===== config.mk =====
export PLATFORM = asap7
export DESIGN_NAME = noc_resp_arbiter
export DESIGN_NICKNAME = d
export VERILOG_FILES = /design/src/rtl/noc_resp_arbiter.sv
export SDC_FILE = /design/constraint.sdc
export NUM_CORES = 1
export LEC_CHECK = 0
export CAP_MARGIN = 40
export CORE_UTILIZATION = 43
export CORNER = TC
export CTS_CLUSTER_DIAMETER = 50
export DETAILED_ROUTE_END_ITERATION = 16
export DONT_BUFFER_PORTS = 1
export PLACE_DENSITY = 0.6
export REMOVE_ABC_BUFFERS = 1
export SYNTH_ARGS = -nofsm -noshare
export SYNTH_HDL_FRONTEND = slang
export SYNTH_SLANG_ARGS = --single-unit

===== constraint.sdc =====
# times in ps, capacitances in fF
create_clock -name clk -period 590 [get_ports clk]
set_clock_uncertainty 10 [all_clocks]
set_input_delay 88.5 -clock clk [delete_from_list [all_inputs] [get_ports clk]]
set_output_delay 88.5 -clock clk [all_outputs]
set_load 1 [all_outputs]

===== src/rtl/noc_resp_arbiter.sv =====
// noc_resp_arbiter
// Merges two show-ahead response FIFOs (dev 0x40 -> src0, dev 0x41 -> src1) onto the
// noc_from_dev bus one whole packet at a time. A source is granted only while its FIFO
// holds at least one complete packet, counted by snooping FIFO writes, so a packet that
// has started on the bus never runs dry. NOP (ctl=1, data=00) is driven when idle.
// Build option: define NOC_ARB_RR_EN for packet-level round-robin; when it is undefined,
// src0 has fixed priority.
module noc_resp_arbiter #(
    parameter int CNT_W = 4
) (
    input  logic       clk,
    input  logic       reset,
    input  logic       wen0,
    input  logic       wen1,
    input  logic [8:0] din0,
    input  logic [8:0] din1,
    input  logic       empty0,
    input  logic       empty1,
    input  logic [8:0] dout0,
    input  logic [8:0] dout1,
    output logic       ren0,
    output logic       ren1,
    output logic       noc_from_dev_ctl,
    output logic [7:0] noc_from_dev_data,
    output logic [1:0] grant,
    output logic       err
);

    localparam logic       ST_IDLE = 1'b0;
    localparam logic       ST_FWD  = 1'b1;
    // The idle NOP and the packet terminator share one encoding.
    localparam logic [8:0] NOP     = 9'h100;

    logic             state_q, state_d;
    logic             sel_q, sel_d;
    logic             last_q, last_d;
    logic [CNT_W-1:0] pkt_cnt0_q, pkt_cnt0_d;
    logic [CNT_W-1:0] pkt_cnt1_q, pkt_cnt1_d;
    logic             err_q, err_d;
    logic [8:0]       out_q, out_d;
    logic [1:0]       grant_q, grant_d;

    logic       is_cmd0, is_cmd1;
    logic       elig0, elig1;
    logic       stray0, stray1;
    logic       pick1;
    logic [8:0] sel_head;
    logic       sel_empty;
    logic       pop0, pop1;
    logic       proto_err;
    logic       inc0, inc1, dec0, dec1;
    logic       ovf0, ovf1;

    // Saturating up/down count; simultaneous inc and dec cancel out.
    function automatic logic [CNT_W-1:0] cnt_next(input logic [CNT_W-1:0] cnt,
                                                  input logic             inc,
                                                  input logic             dec);
        if (inc && !dec) begin
            return (&cnt) ? cnt : cnt + CNT_W'(1);
        end
        if (dec && !inc && (cnt != '0)) begin
            return cnt - CNT_W'(1);
        end
        return cnt;
    endfunction

    // Classify both FIFO heads and choose which eligible source an idle arbiter grants.
    always_comb begin
        is_cmd0   = dout0[8] && (dout0[7:0] != 8'h00);
        is_cmd1   = dout1[8] && (dout1[7:0] != 8'h00);
        elig0     = (pkt_cnt0_q != '0) && !empty0 && is_cmd0;
        elig1     = (pkt_cnt1_q != '0) && !empty1 && is_cmd1;
        stray0    = (pkt_cnt0_q != '0) && !empty0 && !is_cmd0;
        stray1    = (pkt_cnt1_q != '0) && !empty1 && !is_cmd1;
        sel_head  = sel_q ? dout1 : dout0;
        sel_empty = sel_q ? empty1 : empty0;
`ifdef NOC_ARB_RR_EN
        // Both eligible: take the source that did not send the previous packet.
        pick1     = elig1 && (!elig0 || !last_q);
`else
        pick1     = elig1 && !elig0;
`endif
    end

    // Packet FSM: grant on a counted cmd, forward until the terminator, bail out on bad framing.
    always_comb begin
        // NOTE: every output of this block gets a default first, so no path can infer a latch.
        state_d   = state_q;
        sel_d     = sel_q;
        last_d    = last_q;
        out_d     = NOP;
        grant_d   = 2'b00;
        pop0      = 1'b0;
        pop1      = 1'b0;
        proto_err = 1'b0;
        case (state_q)
            ST_IDLE: begin
                if (stray0) begin
                    // Counted packet but the head is not a cmd: drop one entry per cycle.
                    pop0      = 1'b1;
                    proto_err = 1'b1;
                end else if (stray1) begin
                    pop1      = 1'b1;
                    proto_err = 1'b1;
                end else if (elig0 || elig1) begin
                    sel_d   = pick1;
                    pop0    = !pick1;
                    pop1    = pick1;
                    out_d   = pick1 ? dout1 : dout0;
                    grant_d = pick1 ? 2'b10 : 2'b01;
                    state_d = ST_FWD;
                end
            end
            ST_FWD: begin
                if (sel_empty) begin
                    // Cannot happen while the count is right; recover to idle.
                    proto_err = 1'b1;
                    state_d   = ST_IDLE;
                end else if (!sel_head[8]) begin
                    pop0    = !sel_q;
                    pop1    = sel_q;
                    out_d   = sel_head;
                    grant_d = sel_q ? 2'b10 : 2'b01;
                end else if (sel_head[7:0] == 8'h00) begin
                    // Terminator goes out as the NOP separating this packet from the next.
                    pop0    = !sel_q;
                    pop1    = sel_q;
                    grant_d = sel_q ? 2'b10 : 2'b01;
                    last_d  = sel_q;
                    state_d = ST_IDLE;
                end else begin
                    // A new cmd where the terminator belongs: leave it queued and abort.
                    proto_err = 1'b1;
                    state_d   = ST_IDLE;
                end
            end
            default: state_d = ST_IDLE;
        endcase
    end

    // Track complete packets per FIFO from terminators written in and popped out.
    always_comb begin
        inc0       = wen0 && (din0 == NOP);
        inc1       = wen1 && (din1 == NOP);
        dec0       = pop0 && (dout0 == NOP);
        dec1       = pop1 && (dout1 == NOP);
        pkt_cnt0_d = cnt_next(pkt_cnt0_q, inc0, dec0);
        pkt_cnt1_d = cnt_next(pkt_cnt1_q, inc1, dec1);
        ovf0       = inc0 && !dec0 && (&pkt_cnt0_q);
        ovf1       = inc1 && !dec1 && (&pkt_cnt1_q);
        err_d      = err_q || proto_err || ovf0 || ovf1;
    end

    // State and output registers with synchronous reset.
    always_ff @(posedge clk) begin
        // NOTE: non-blocking assignments make every flop sample pre-edge values.
        if (reset) begin
            state_q    <= ST_IDLE;
            sel_q      <= 1'b0;
            last_q     <= 1'b1;
            pkt_cnt0_q <= '0;
            pkt_cnt1_q <= '0;
            err_q      <= 1'b0;
            out_q      <= NOP;
            grant_q    <= 2'b00;
        end else begin
            state_q    <= state_d;
            sel_q      <= sel_d;
            last_q     <= last_d;
            pkt_cnt0_q <= pkt_cnt0_d;
            pkt_cnt1_q <= pkt_cnt1_d;
            err_q      <= err_d;
            out_q      <= out_d;
            grant_q    <= grant_d;
        end
    end

    assign ren0              = pop0;
    assign ren1              = pop1;
    assign noc_from_dev_ctl  = out_q[8];
    assign noc_from_dev_data = out_q[7:0];
    assign grant             = grant_q;
    assign err               = err_q;

endmodule


* Word-level counts from Yosys, hierarchy flattened
Cells that the tools add are included.
Operators by class: muxes and demuxes 60, equal/unequal tests 4, bitwise gates (word level) 3, add/subtract/negate cells 4, reductions and logical operators 46
Operator list (number):
- 9-bit 2-to-1 mux | 7
- 4-bit 2-to-1 mux | 10
- 9-bit equality test (second input constant) | 4
- 1-bit 2-to-1 mux | 29
- 1-bit logical AND | 21
- 9-bit case mux with 2 select lines | 1
- 2-bit 2-to-1 mux | 8
- 8-bit nonzero test | 2
- 4-bit AND reduction | 3
- 1-bit zero test | 11
- 4-bit by 1-bit adder with 4-bit output (second input constant) | 2
- 8-bit zero test | 1
- 1-bit case mux with 2 select lines | 4
- 4-bit nonzero test | 2
- 4-bit by 1-bit subtractor with 4-bit output (second input constant) | 2
- 1-bit logical OR | 4
- 2-bit case mux with 2 select lines | 1
- 2-bit nonzero test | 2
- 1-bit inverter | 3
Word-level totals: flip-flop bits (word level) 22

* Depth between registers and ports, before layout
Gate-level depths: netlist of run 1.
word-level depth 17, mapped depth 9, mapped depth without buffers 7

* Worst setup path after synthesis of run 1
OpenSTA, ideal clock, no wires.
path type input to output, start point input port dout0[1], end point output port ren0, required time 491.5 ps, stages on the path 6, arrival 280.1 ps, path slack 211.4 ps, cells stage by stage OR4x1 OAI21x1 NOR2x1 BUFx2 AO32x1 AO21x1
Between the ends: cells in the longest elaborated chain, start to end 10
Ends and longest elaborated chain:
- start, declared | RTL line 19 | input logic [8:0] dout0,
- 8-bit nonzero test | RTL line 69 | is_cmd0 = dout0[8] && (dout0[7:0] != 8'h00);
- 1-bit logical AND | RTL line 69
- 1-bit logical AND | RTL line 71 | elig0 = (pkt_cnt0_q != '0) && !empty0 && is_cmd0;
- 1-bit zero test | RTL line 81 | pick1 = elig1 && !elig0;
- 1-bit logical AND | RTL line 81
- 1-bit zero test | RTL line 107 | pop0 = !pick1;
- 1-bit 2-to-1 mux | RTL line 105 | end else if (elig0 || elig1) begin
- 1-bit 2-to-1 mux | RTL line 102 | end else if (stray1) begin
- 1-bit 2-to-1 mux | RTL line 98 | if (stray0) begin
- 1-bit case mux with 2 select lines (*) | RTL line 96 | case (state_q)
- end, declared | RTL line 21 | output logic ren0,
Mark *: on every way between the ends. The rest lies on a longest branch, timed or not.

* Final worst setup path of run 1
start point register pkt_cnt0_q[0], end point output port ren0
Between the ends: cells in the longest elaborated chain, start to end 10
Ends and longest elaborated chain:
- start, declared | RTL line 37 | logic [CNT_W-1:0] pkt_cnt0_q, pkt_cnt0_d;
- start signal, assigned | RTL line 170 | pkt_cnt0_q <= pkt_cnt0_d;
- 4-bit nonzero test (*) | RTL line 71, 73
- 1-bit logical AND (*) | RTL line 71, 73
- 1-bit logical AND | RTL line 71
- 1-bit zero test | RTL line 81
- 1-bit logical AND | RTL line 81
- 1-bit zero test | RTL line 107
- 1-bit 2-to-1 mux | RTL line 105
- 1-bit 2-to-1 mux | RTL line 102
- 1-bit 2-to-1 mux (*) | RTL line 98
- 1-bit case mux with 2 select lines (*) | RTL line 96
Marked as above.

==> results.md, run 1 <==
* Worst path cell trace: AND4x2, OR2x2, NOR2x1, AO32x1, AO21x1
* Area of the die at slightly above 90 sq um
* Peak VDD IR at 0.6599 mV
* Total number of vias at 1840
* Worst slew pin tran at approximately 110 ps
* DP HPWL at 397.7 um
* Post-Synthesis Cells at 206
* P_int at 0.05205 mW
* Synth-to-Final Area Change at 4.083%
* # rows at 27
* First-pass GRT wire length at about 750 um
* Setup_tns at 0 ps
* Sequential share of power at 0.643
* Quantity of I/O buffers inserted on ports at 0
* Max Slew Vio Count at 0
* Synth warn at 1
* Post-cts hold buffer count at 0
* Worst Hold Class: in2reg
* Worst path slowest cell: DFFHQNx1
* Leak Pwr at between 20 and 25 nW
* Clock share of power at 0.292
* Inserted Diodes at 0
* Tmin final at 421.4 ps
* Drt pass-1 iters at 3
* PwrDens at approximately 2700 mW/mm^2
* WL M4 at 55 um
* Cell area after synthesis at 24.29 sq um
* Synthesized-area fraction occupied by adder cells at 0
* M2 Wirelength at between 150 and 200 um
* Top Layer Used: M5
* Latest clock arrival within the worst-skew pair at 48 ps
* Final Hold Vio Count at 0
* Worst-path maximum fanout at 11
* Crit path max-delay family: simple AND/OR/NAND/NOR gates
* Routability congestion estimate from global placement at 0.5243
* RSZ-0062 raised after global routing: no
* Crit path buf inv count at 0
* Async SR Flop Fraction at 0
* Starting DRT DRC Count at 43
* M3 WL post-DR at approximately 210 um
* Final setup viols at 0
* Xor/xnor cell area share of the yosys netlist at 0.006603
* Worst slew margin at 0.6619
* CP max stage delay at 87 ps
* Post-CTS Repair Setup Buffers at 0
* Drt wl/cell at 1.902 um
* Initial Util at 0.4471
* Netlist cell types at 32
* FILL cells at 287
* CTS Buf Count at 3
* Max-cap violations at 0
* Drt drc at 0
* Remaining global-route overflow at 0
* P_sw at roughly 0.016 mW
* Die Y at 9.515 um
* Hold_ws at 14.58 ps
* Post-route ant nets at 0
* Max frequency at 2373 MHz
* CP arrival at 323 ps
* Setup crit end kind: output port
* Kind of critical path: reg2out
* I/O pin total at 56
* Routed WL at 487 um
* Period utilization at 0.7143
* Compound-gate portion of the synthesized area at 0.3025
* Sequential element share of the synthesized area at 0.2641
* Root buffer cell: BUFx2
* Net Sw Frac at 0.2345
* CTS tree: built
* Yosys reg bits at 22
* Clk buf depth at 2
* Synth Flop Type: DFFHQNx1
* Share of cells above drive strength 1 at 0.2178
* Post-cts resize count at 0
* Status: finished clean
* CP required at around 490 ps
* Die width at 9.515 um
* Nets@finish at 245
* Gr usage total at 0.06371
* Combinational Power Share at 0.065
* Detail-routed via count per cell at 7.188
* Main combinational cell family by area after synthesis: simple AND/OR/NAND/NOR gates
* Startpoint Class: register
* Number of global-route vias before repair at roughly 1700
* Total number of clock tree sinks at 22
* Largest net degree at the start of global routing at 16
* Simple logic cell fraction of the synthesized area at 0.3385
* Clk slew on worst S/H paths at 38 ps
* Syn_area_per_cell at 0.1179 sq um
* Htree depth at 1
* Core area at between 50 and 60 sq um
==> cells in the final DEF (no fill, tap or decap), types with 2 or more instances in the layout <==
master | netlist | final
INVx1 | 29 | 29
DFFHQNx1 | 22 | 22
AO21x1 | 21 | 21
AO22x1 | 16 | 16
AND2x2 | 15 | 15
OR3x1 | 13 | 13
NOR2x1 | 10 | 10
OR4x1 | 8 | 8
AOI21x1 | 8 | 8
AND3x1 | 7 | 7
NAND2x1 | 7 | 7
OA211x2 | 6 | 6
OA21x2 | 5 | 5
AND4x2 | 4 | 4
OR5x1 | 4 | 4
NOR3x1 | 3 | 3
BUFx2 | 4 | 3
AND4x1 | 2 | 2
OR2x2 | 2 | 2
AO32x1 | 2 | 2
AOI211x1 | 2 | 2
OR4x2 | 2 | 2
NAND3x1 | 2 | 2
==> logic make-up (layout without fill, tap and decap cells) <==
logic type      count (synthesis)  after routing
simple gates                   82             82
flops                          22             22
compound gates                 64             64
xor+xnor                        1              1
buf+inv                        37             33
==> path summary, 6_finish.rpt <==
path | depth (start not counted) | slack [ps] | end | start
max | 5 | 169 | ren0 | pkt_cnt0_q[0]
min | 1 | 15 | pkt_cnt0_q[3] | reset
max reg2reg | 7 | 190 | pkt_cnt1_q[1] | pkt_cnt0_q[0]
min reg2reg | 2 | 60 | err | err
==> area by class of cell <==
cell class              count  area [sq um]  area share
inverters                  29         1.268     0.05017
clock buffers               3        0.2187    0.008651
well taps                  54         1.575     0.06228
clock inverters             1       0.07290    0.002884
flip-flops and latches     22         6.415      0.2537
multi-input cells         147         15.73      0.6223
==> layer usage <==
layer  up-vias  track usage
M3         117       0.1195
M6           0            0
M7           -            0
M1         741            -
M2         953       0.1349
M4          29      0.02664
M5           0      0.03167
==> sequential cells by signal, indices dropped and copies added, names as in the netlist <==
| signal | count |
|---|---|
| err | 1 |
| grant | 2 |
| out_q | 9 |
| pkt_cnt0_q | 4 |
| pkt_cnt1_q | 4 |
| sel_q | 1 |
| state_q | 1 |
==> synthesized netlist by cell type (all sizes together) (4+ instances only) <==
library cell  instances  area share
INV                  29       0.052
DFFHQN               22        0.26
AO21                 21       0.076
AO22                 16       0.086
AND2                 15       0.054
OR3                  14       0.051
NOR2                 10       0.036
OR4                  10       0.043
AOI21                 8       0.038
BUF                   8       0.036
AND3                  7       0.025
NAND2                 7       0.025
AND4                  6       0.028
OA211                 6       0.029
OA21                  5       0.021
OR5                   4       0.019
==> per-stage QoR <==
stage / setup WS [ps] / instance area [sq um] / utilization / std cells / total power [mW]
after floorplan: 210.5 / 23.42 / - / 198 / 0.04983
after global placement: 198.6 / 24.99 / 0.4600 / 252 / 0.05013
after detailed placement: 192.2 / 24.99 / 0.4600 / 252 / 0.05020
after CTS: 169.4 / 25.28 / 0.4654 / 256 / 0.06857
after global routing: 155.2 / 25.28 / 0.4654 / 256 / 0.06988
final: 168.6 / 25.28 / 0.4654 / 256 / 0.06802
==> power by group through the flow <==
stage	clock [mW]	sequential (mW)	combinational, mW
after floorplan	0	0.0458	0.00405
after global placement	0	0.0458	0.00435
after detailed placement	0	0.0458	0.00443
after CTS	0.0204	0.0437	0.00443
after global routing	0.0215	0.0437	0.00464
final	0.0199	0.0437	0.00443
(Power assumes the default switching activity.)
==> run 2: changes to the inputs <==
- PLACE_DENSITY: 0.6 -> 0.62
- clock period: 590 -> 340 ps (I/O delays scaled with it)
==> run 2 against run 1 <==
Against the previous run: via count rose by 5.7%; sequential share of layout area fell by 1.9 points; final cell count rose by 9.0%; sequential power rose by 73%; clock-buffer cell count did not move; worst setup slack got worse by 160 ps; critical path depth did not move; non-clock buffer count rose by 23; highest routed layer unchanged.
==> results.md, run 2 (synthesis gave the netlist of run 1 again) <==
* Status: finished clean (unchanged)
* Routability congestion estimate from global placement at 0.5376 (was 0.5243)
* Startpoint Class: register (unchanged)
* FILL cells at 289 (was 287)
* Largest regs: out_q: 9 flops, pkt_cnt0_q: 4 flops, pkt_cnt1_q: 4 flops (unchanged)
* PwrDens at 4391 mW/mm^2 (was 2690 mW/mm^2)
* Gr usage total at 0.06930 (was 0.06371)
* CP required at 279 ps (was 492 ps)
* Drt drc at 0 (unchanged)
* Max Slew Vio Count at 0 (unchanged)
* R2R cell count at 7 (unchanged)
* Starting DRT DRC Count at 52 (was 43)
* Clk slew on worst S/H paths at 41 ps (was 38 ps)
* First-pass GRT wire length at 825 um (was 748 um)
* Hold EP: out_q[6] (was pkt_cnt0_q[3])
* Register Area at 6.415 sq um (unchanged)
* Area of the die at 90.54 sq um (unchanged)
* Drt wl/cell at 1.810 um (was 1.902 um)
* Worst Hold Class: in2reg (unchanged)
* Synth-to-Final Area Change at 12.61% (was 4.083%)
* FF-to-FF End: pkt_cnt1_q[1] (unchanged)
* Htree depth at 1 (unchanged)
* Max-cap violations at 0 (unchanged)
* Most common cell after layout, fill and taps aside: INVx1 (unchanged)
* Max frequency at 3021 MHz
* R2R Setup Slk at 15 ps (was 190 ps)
* Latest clock arrival within the worst-skew pair at 49 ps (was 48 ps)
* CTS tree: built (unchanged)
* Largest net degree at the start of global routing at 14 (was 16)
* Placed cells at 274 (was 252)
* RSZ-0062 raised after global routing: no (unchanged)
* Share of cells above drive strength 1 at 0.3067 (was 0.2178)
* Drt pass-1 iters at 3 (unchanged)
* Worst path cell trace: AND4x2, OR2x2, NOR2x2, AO32x1, AO21x1 (was AND4x2, OR2x2, NOR2x1, AO32x1, AO21x1)
* Die Y at 9.515 um (unchanged)
* Post-route ant nets at 0 (unchanged)
* Clk buf depth at 2 (unchanged)
* Total number of clock tree sinks at 22 (unchanged)
* Quantity of I/O buffers inserted on ports at 0 (unchanged)
* Worst-path maximum fanout at 11 (unchanged)
* Leak Pwr at 26.95 nW (was 22.37 nW)
* CP max stage delay at 62 ps (was 87 ps)
* Peak VDD IR at 1.141 mV (was 0.6599 mV)
* Largest register FFs at 9 (unchanged)
* Final Util at 0.5035 (was 0.4654)
* Inserted Diodes at 0 (unchanged)
* # rows at 27 (unchanged)
* Worst path slowest cell: DFFHQNx1 (unchanged)
* Root buffer cell: BUFx2 (unchanged)
* Remaining global-route overflow at 0 (unchanged)
* Most frequent cells in the layout: INVx1 (29), DFFHQNx1 (22), BUFx3 (22), AO21x1 (21), AO22x1 (16) (was INVx1 (29), DFFHQNx1 (22), AO21x1 (21), AO22x1 (16), AND2x2 (15))
* Area of the multi-input gates at 15.80 sq um (was 15.73 sq um)
* Post-Layout Cell Count at 279 (was 256)
* Overall power at 0.1201 mW (was 0.06802 mW)
* Total number of vias at 1945 (was 1840)
* Kind of critical path: reg2out (unchanged)
* CP arrival at 270 ps (was 323 ps)
* Detail-routed via count per cell at 6.971 (was 7.188)
* Reg2Reg Launch Point: pkt_cnt0_q[2] (was pkt_cnt0_q[0])
* I/O pin total at 56 (unchanged)
* Hold depth at 2 (was 1)
* CTS Buf Count at 3 (unchanged)
* Most flop-heavy register: out_q (unchanged)
* Hold path start: dout1[6] (was reset)
* Worst slew pin tran at 67.73 ps (was 108.2 ps)
* Setup crit end kind: output port (unchanged)
* Final Hold Vio Count at 0 (unchanged)
* Die width at 9.515 um (unchanged)
* DP HPWL at 430.4 um (was 397.7 um)
* Nets@finish at 268 (was 245)
* Tmin final at 331.0 ps
* Period utilization at 0.9736
* Worst slew margin at 0.7883 (was 0.6619)
* Number of global-route vias before repair at 1910 (was 1684)
* Routed WL at 505 um (was 487 um)
* Core area at 54.33 sq um (unchanged)
* Final setup viols at 0 (unchanged)
* Initial Util at 0.4471 (unchanged)
==> run 2: cell count changes in the layout (fill, tap and decap cells not counted) <==
cell | before | now
BUFx3 | 0 | 22
AND3x1 | 7 | 6
NOR2x1 | 10 | 9
NOR2x2 | 0 | 1
BUFx2 | 3 | 4
AND3x2 | 0 | 1
==> run 2: critical path: cells and delay by family (launching register included) <==
family / cells / cell delay, ps
AOI/OAI and AO/OA: 2 / 66
and+or+nand+nor: 3 / 92
DFF: 1 / 62
==> run 2: layout make-up <==
cell class / count / share of cell area
sequential: 22 / 0.2345
tap: 54 / 0.05757
timing repair buffer: 23 / 0.07303
multi-input combinational: 147 / 0.5778
clock inverter: 1 / 0.002665
inverter: 29 / 0.04638
clock buffer: 3 / 0.007996
==> run 2: layer usage <==
metal | vias up | GRT usage | routed length [um]
M7 | - | 0 | 0
M6 | 0 | 0 | 0
M5 | 0 | 0.02495 | 36
M4 | 29 | 0.02480 | 58
M3 | 130 | 0.1454 | 227
M2 | 999 | 0.1409 | 183
M1 | 787 | - | -
==> run 2: worst max-delay path by stage <==
stage | slack [ps] | startpoint | end
final | 9 | pkt_cnt0_q[2] | ren0
after global placement | 12 | dout0[1] | pkt_cnt1_q[1]
after floorplan | -40 | pkt_cnt0_q[0] | pkt_cnt1_q[1]
after detailed placement | 8 | dout0[1] | pkt_cnt1_q[1]
after global routing | 0.5 | pkt_cnt0_q[1] | ren0
after CTS | 8 | pkt_cnt0_q[3] | pkt_cnt1_q[1]
==> run 2: metrics by stage <==
step	cell area (sq um)	hold WS, ps	worst slack [ps]	TNS [ps]
finish	27.35	6.837	8.985	0
CTS	27.34	5.379	8.164	0
global route	27.35	4.919	0.4564	0
floorplan	23.42	35.71	-39.51	-66.76
global placement	26.91	37.58	12.42	0
detailed placement	26.91	37.72	8.065	0
==> run 2: report_power, final <==
part           leakage [nW]  switching [mW]  internal [mW]
logic                  21.9         0.00432        0.00472
registers              4.80       0.0000118         0.0758
clock network         0.281          0.0248         0.0104
total                  26.9          0.0291         0.0910
==> run 2: what timing repair did <==
| item | in CTS | in global routing |
|---|---|---|
| gates resized for setup | 1 | 1 |
| endpoints found under the hold margin | 5 | 0 |
| hold buffers | 1 | 0 |
| setup endpoints to repair | 1 | 1 |
| setup buffers | 0 | 0 |
==> run 3: changes to the inputs <==
- CORE_MARGIN: default -> 1
- PLACE_DENSITY: 0.62 -> 0.69
==> run 3 against run 2 <==
Against the previous run: maximum frequency hardly changed; worst setup slack got worse by 0.26 ps; flip-flop and latch count stayed put; hold slack worse by 4.2 ps; wire length down 0.40%; largest cell class unchanged.
==> results.md, run 3 (synthesis gave the netlist of run 1 again) <==
* Routability congestion estimate from global placement at 0.5051 (was 0.5376)
* Total number of clock tree sinks at 22 (unchanged)
* FF-to-FF End: pkt_cnt1_q[1] (unchanged)
* Initial Util at 0.4471 (unchanged)
* Gr usage total at 0.06887 (was 0.06930)
* Pre-CTS WS at 0.8314 ps (was 8.065 ps)
* Startpoint Class: register (unchanged)
* Share of cells above drive strength 1 at 0.2991 (was 0.3067)
* Kind of critical path: reg2reg (was reg2out)
* Final Hold Vio Count at 0 (unchanged)
* Most frequent cells in the layout: INVx1 (29), DFFHQNx1 (22), AO21x1 (21), BUFx3 (20), AO22x1 (16) (was INVx1 (29), DFFHQNx1 (22), BUFx3 (22), AO21x1 (21), AO22x1 (16))
* Overall power at 0.1210 mW (was 0.1201 mW)
* CTS tree: built (unchanged)
* FILL cells at 302 (was 289)
* Drt pass-1 iters at 2 (was 3)
* Final setup viols at 0 (unchanged)
* Tmin final at 331.3 ps (was 331.0 ps)
* Htree depth at 1 (unchanged)
* Max frequency at 3019 MHz (was 3021 MHz)
* R2R Setup Slk at 9 ps (was 15 ps)
* Leak Pwr at 26.53 nW (was 26.95 nW)
* Worst Hold Class: in2reg (unchanged)
* Die Y at 9.515 um (unchanged)
* Detail-routed via count per cell at 6.863 (was 6.971)
* Drt wl/cell at 1.809 um (was 1.810 um)
* Worst slew margin at 0.7967 (was 0.7883)
* First-pass GRT wire length at 814 um (was 825 um)
* Area of the die at 90.54 sq um (unchanged)
* Number of global-route vias before repair at 1787 (was 1910)
* Core area at 54.33 sq um (unchanged)
* Remaining global-route overflow at 0 (unchanged)
* Max-cap violations at 0 (unchanged)
* Nets@finish at 267 (was 268)
* Peak VDD IR at 1.650 mV (was 1.141 mV)
* RSZ-0062 raised after global routing: no (unchanged)
* Routed WL at 503 um (was 505 um)
* Post-route ant nets at 0 (unchanged)
* CP required at 369 ps (was 279 ps)
* CP max stage delay at 68 ps (was 62 ps)
* R2R cell count at 8 (was 7)
* Max Slew Vio Count at 0 (unchanged)
* Worst path cell trace: AND4x2, OR2x2, AND4x2, OA31x2, BUFx3, OR2x4, OR5x1, AND5x2 (was AND4x2, OR2x2, NOR2x2, AO32x1, AO21x1)
* DP HPWL at 395.8 um (was 430.4 um)
* Most frequent cell on the critical path: AND4x2
* Worst-path maximum fanout at 5 (was 11)
* Total number of vias at 1908 (was 1945)
* Worst slew pin tran at 65.06 ps (was 67.73 ps)
* Drt drc at 0 (unchanged)
* Root buffer cell: BUFx2 (unchanged)
* Worst setup startpoint: pkt_cnt0_q[0] (was pkt_cnt0_q[2])
* Clk buf depth at 2 (unchanged)
* Largest register FFs at 9 (unchanged)
* CP arrival at 361 ps (was 270 ps)
* PwrDens at 4448 mW/mm^2 (was 4391 mW/mm^2)
* Largest regs: out_q: 9 flops, pkt_cnt0_q: 4 flops, pkt_cnt1_q: 4 flops (unchanged)
* Setup crit end: pkt_cnt1_q[1] (was ren0)
* I/O pin total at 56 (unchanged)
* Status: finished clean (unchanged)
* Largest net degree at the start of global routing at 14 (unchanged)
* Reg2Reg Launch Point: pkt_cnt0_q[0] (was pkt_cnt0_q[2])
* # rows at 27 (unchanged)
* Post-CTS Repair Setup Buffers at 0 (unchanged)
* Clk slew on worst S/H paths at 44 ps (was 41 ps)
* Setup crit end kind: register (was output port)
* Quantity of I/O buffers inserted on ports at 0 (unchanged)
* Worst path slowest cell: DFFHQNx1 (unchanged)
* Most flop-heavy register: out_q (unchanged)
* Most common cell after layout, fill and taps aside: INVx1 (unchanged)
* Inserted Diodes at 0 (unchanged)
* Period utilization at 0.9743 (was 0.9736)
* Synth-to-Final Area Change at 11.95% (was 12.61%)
* CTS Buf Count at 3 (unchanged)
* Die width at 9.515 um (unchanged)
* Latest clock arrival within the worst-skew pair at 51 ps (was 49 ps)
* Starting DRT DRC Count at 46 (was 52)
* Setup slack after layout at 8.726 ps (was 8.985 ps)
run 3: changes by cell type in the layout (fill, tap and decap cells not counted), sizes merged:
cell / delta
BUF: -1
run 3: area by class of cell:
class | count | area, sq um | area share
tap | 54 | 1.575 | 0.05791
clock buffer | 3 | 0.2187 | 0.008043
sequential | 22 | 6.415 | 0.2359
multi-input combinational | 147 | 15.75 | 0.5791
clock inverter | 1 | 0.07290 | 0.002681
inverter | 29 | 1.268 | 0.04665
timing repair buffer | 22 | 1.895 | 0.06971
run 3: worst min-delay path by stage:
stage	start	to	slack (ps)	depth (start not counted)
after floorplan	reset	err	36	1
after global placement	reset	pkt_cnt1_q[3]	37	1
after detailed placement	reset	err	38	1
after CTS	reset	pkt_cnt1_q[1]	1	2
after global routing	dout1[5]	out_q[5]	3	2
final	reset	err	3	2
run 3: timing repair:
action                                 in CTS  in global routing
setup endpoints to repair                   0                  2
gates resized for setup                     0                  1
hold buffers                                1                  1
endpoints found under the hold margin       5                  1
run 3: per-layer routing:
metal  global-route usage  wire (um)
M2                 0.1547        198
M3                 0.1274        209
M4                0.02986         56
M5                0.02543         39
M6                      0          0
M7                      0          0
run 3: report_power, final:
group	internal, mW	total (mW)	switching [mW]
combinational	0.00485	0.00912	0.00425
clock	0.0104	0.0360	0.0256
sequential	0.0758	0.0758	0.0000141
run 3: critical path, delay by kind of cell (launching register included):
family / cells / cell delay (ps)
AOI/OAI and AO/OA: 1 / 31
DFF: 1 / 68
and+or+nand+nor: 6 / 189
buffers and inverters: 1 / 22
run 3: per-stage QoR:
step	hold slack (ps)	utilization	area, sq um	TNS, ps	cells
2_1_floorplan	35.71	-	23.42	-66.76	198
6_report	2.627	0.5005	27.19	0	278
4_1_cts	0.9654	0.4989	27.10	0	277
3_5_place_dp	37.53	0.4922	26.74	0	272
5_1_grt	2.852	0.5005	27.19	0	278
3_3_place_gp	37.43	0.4922	26.74	0	272
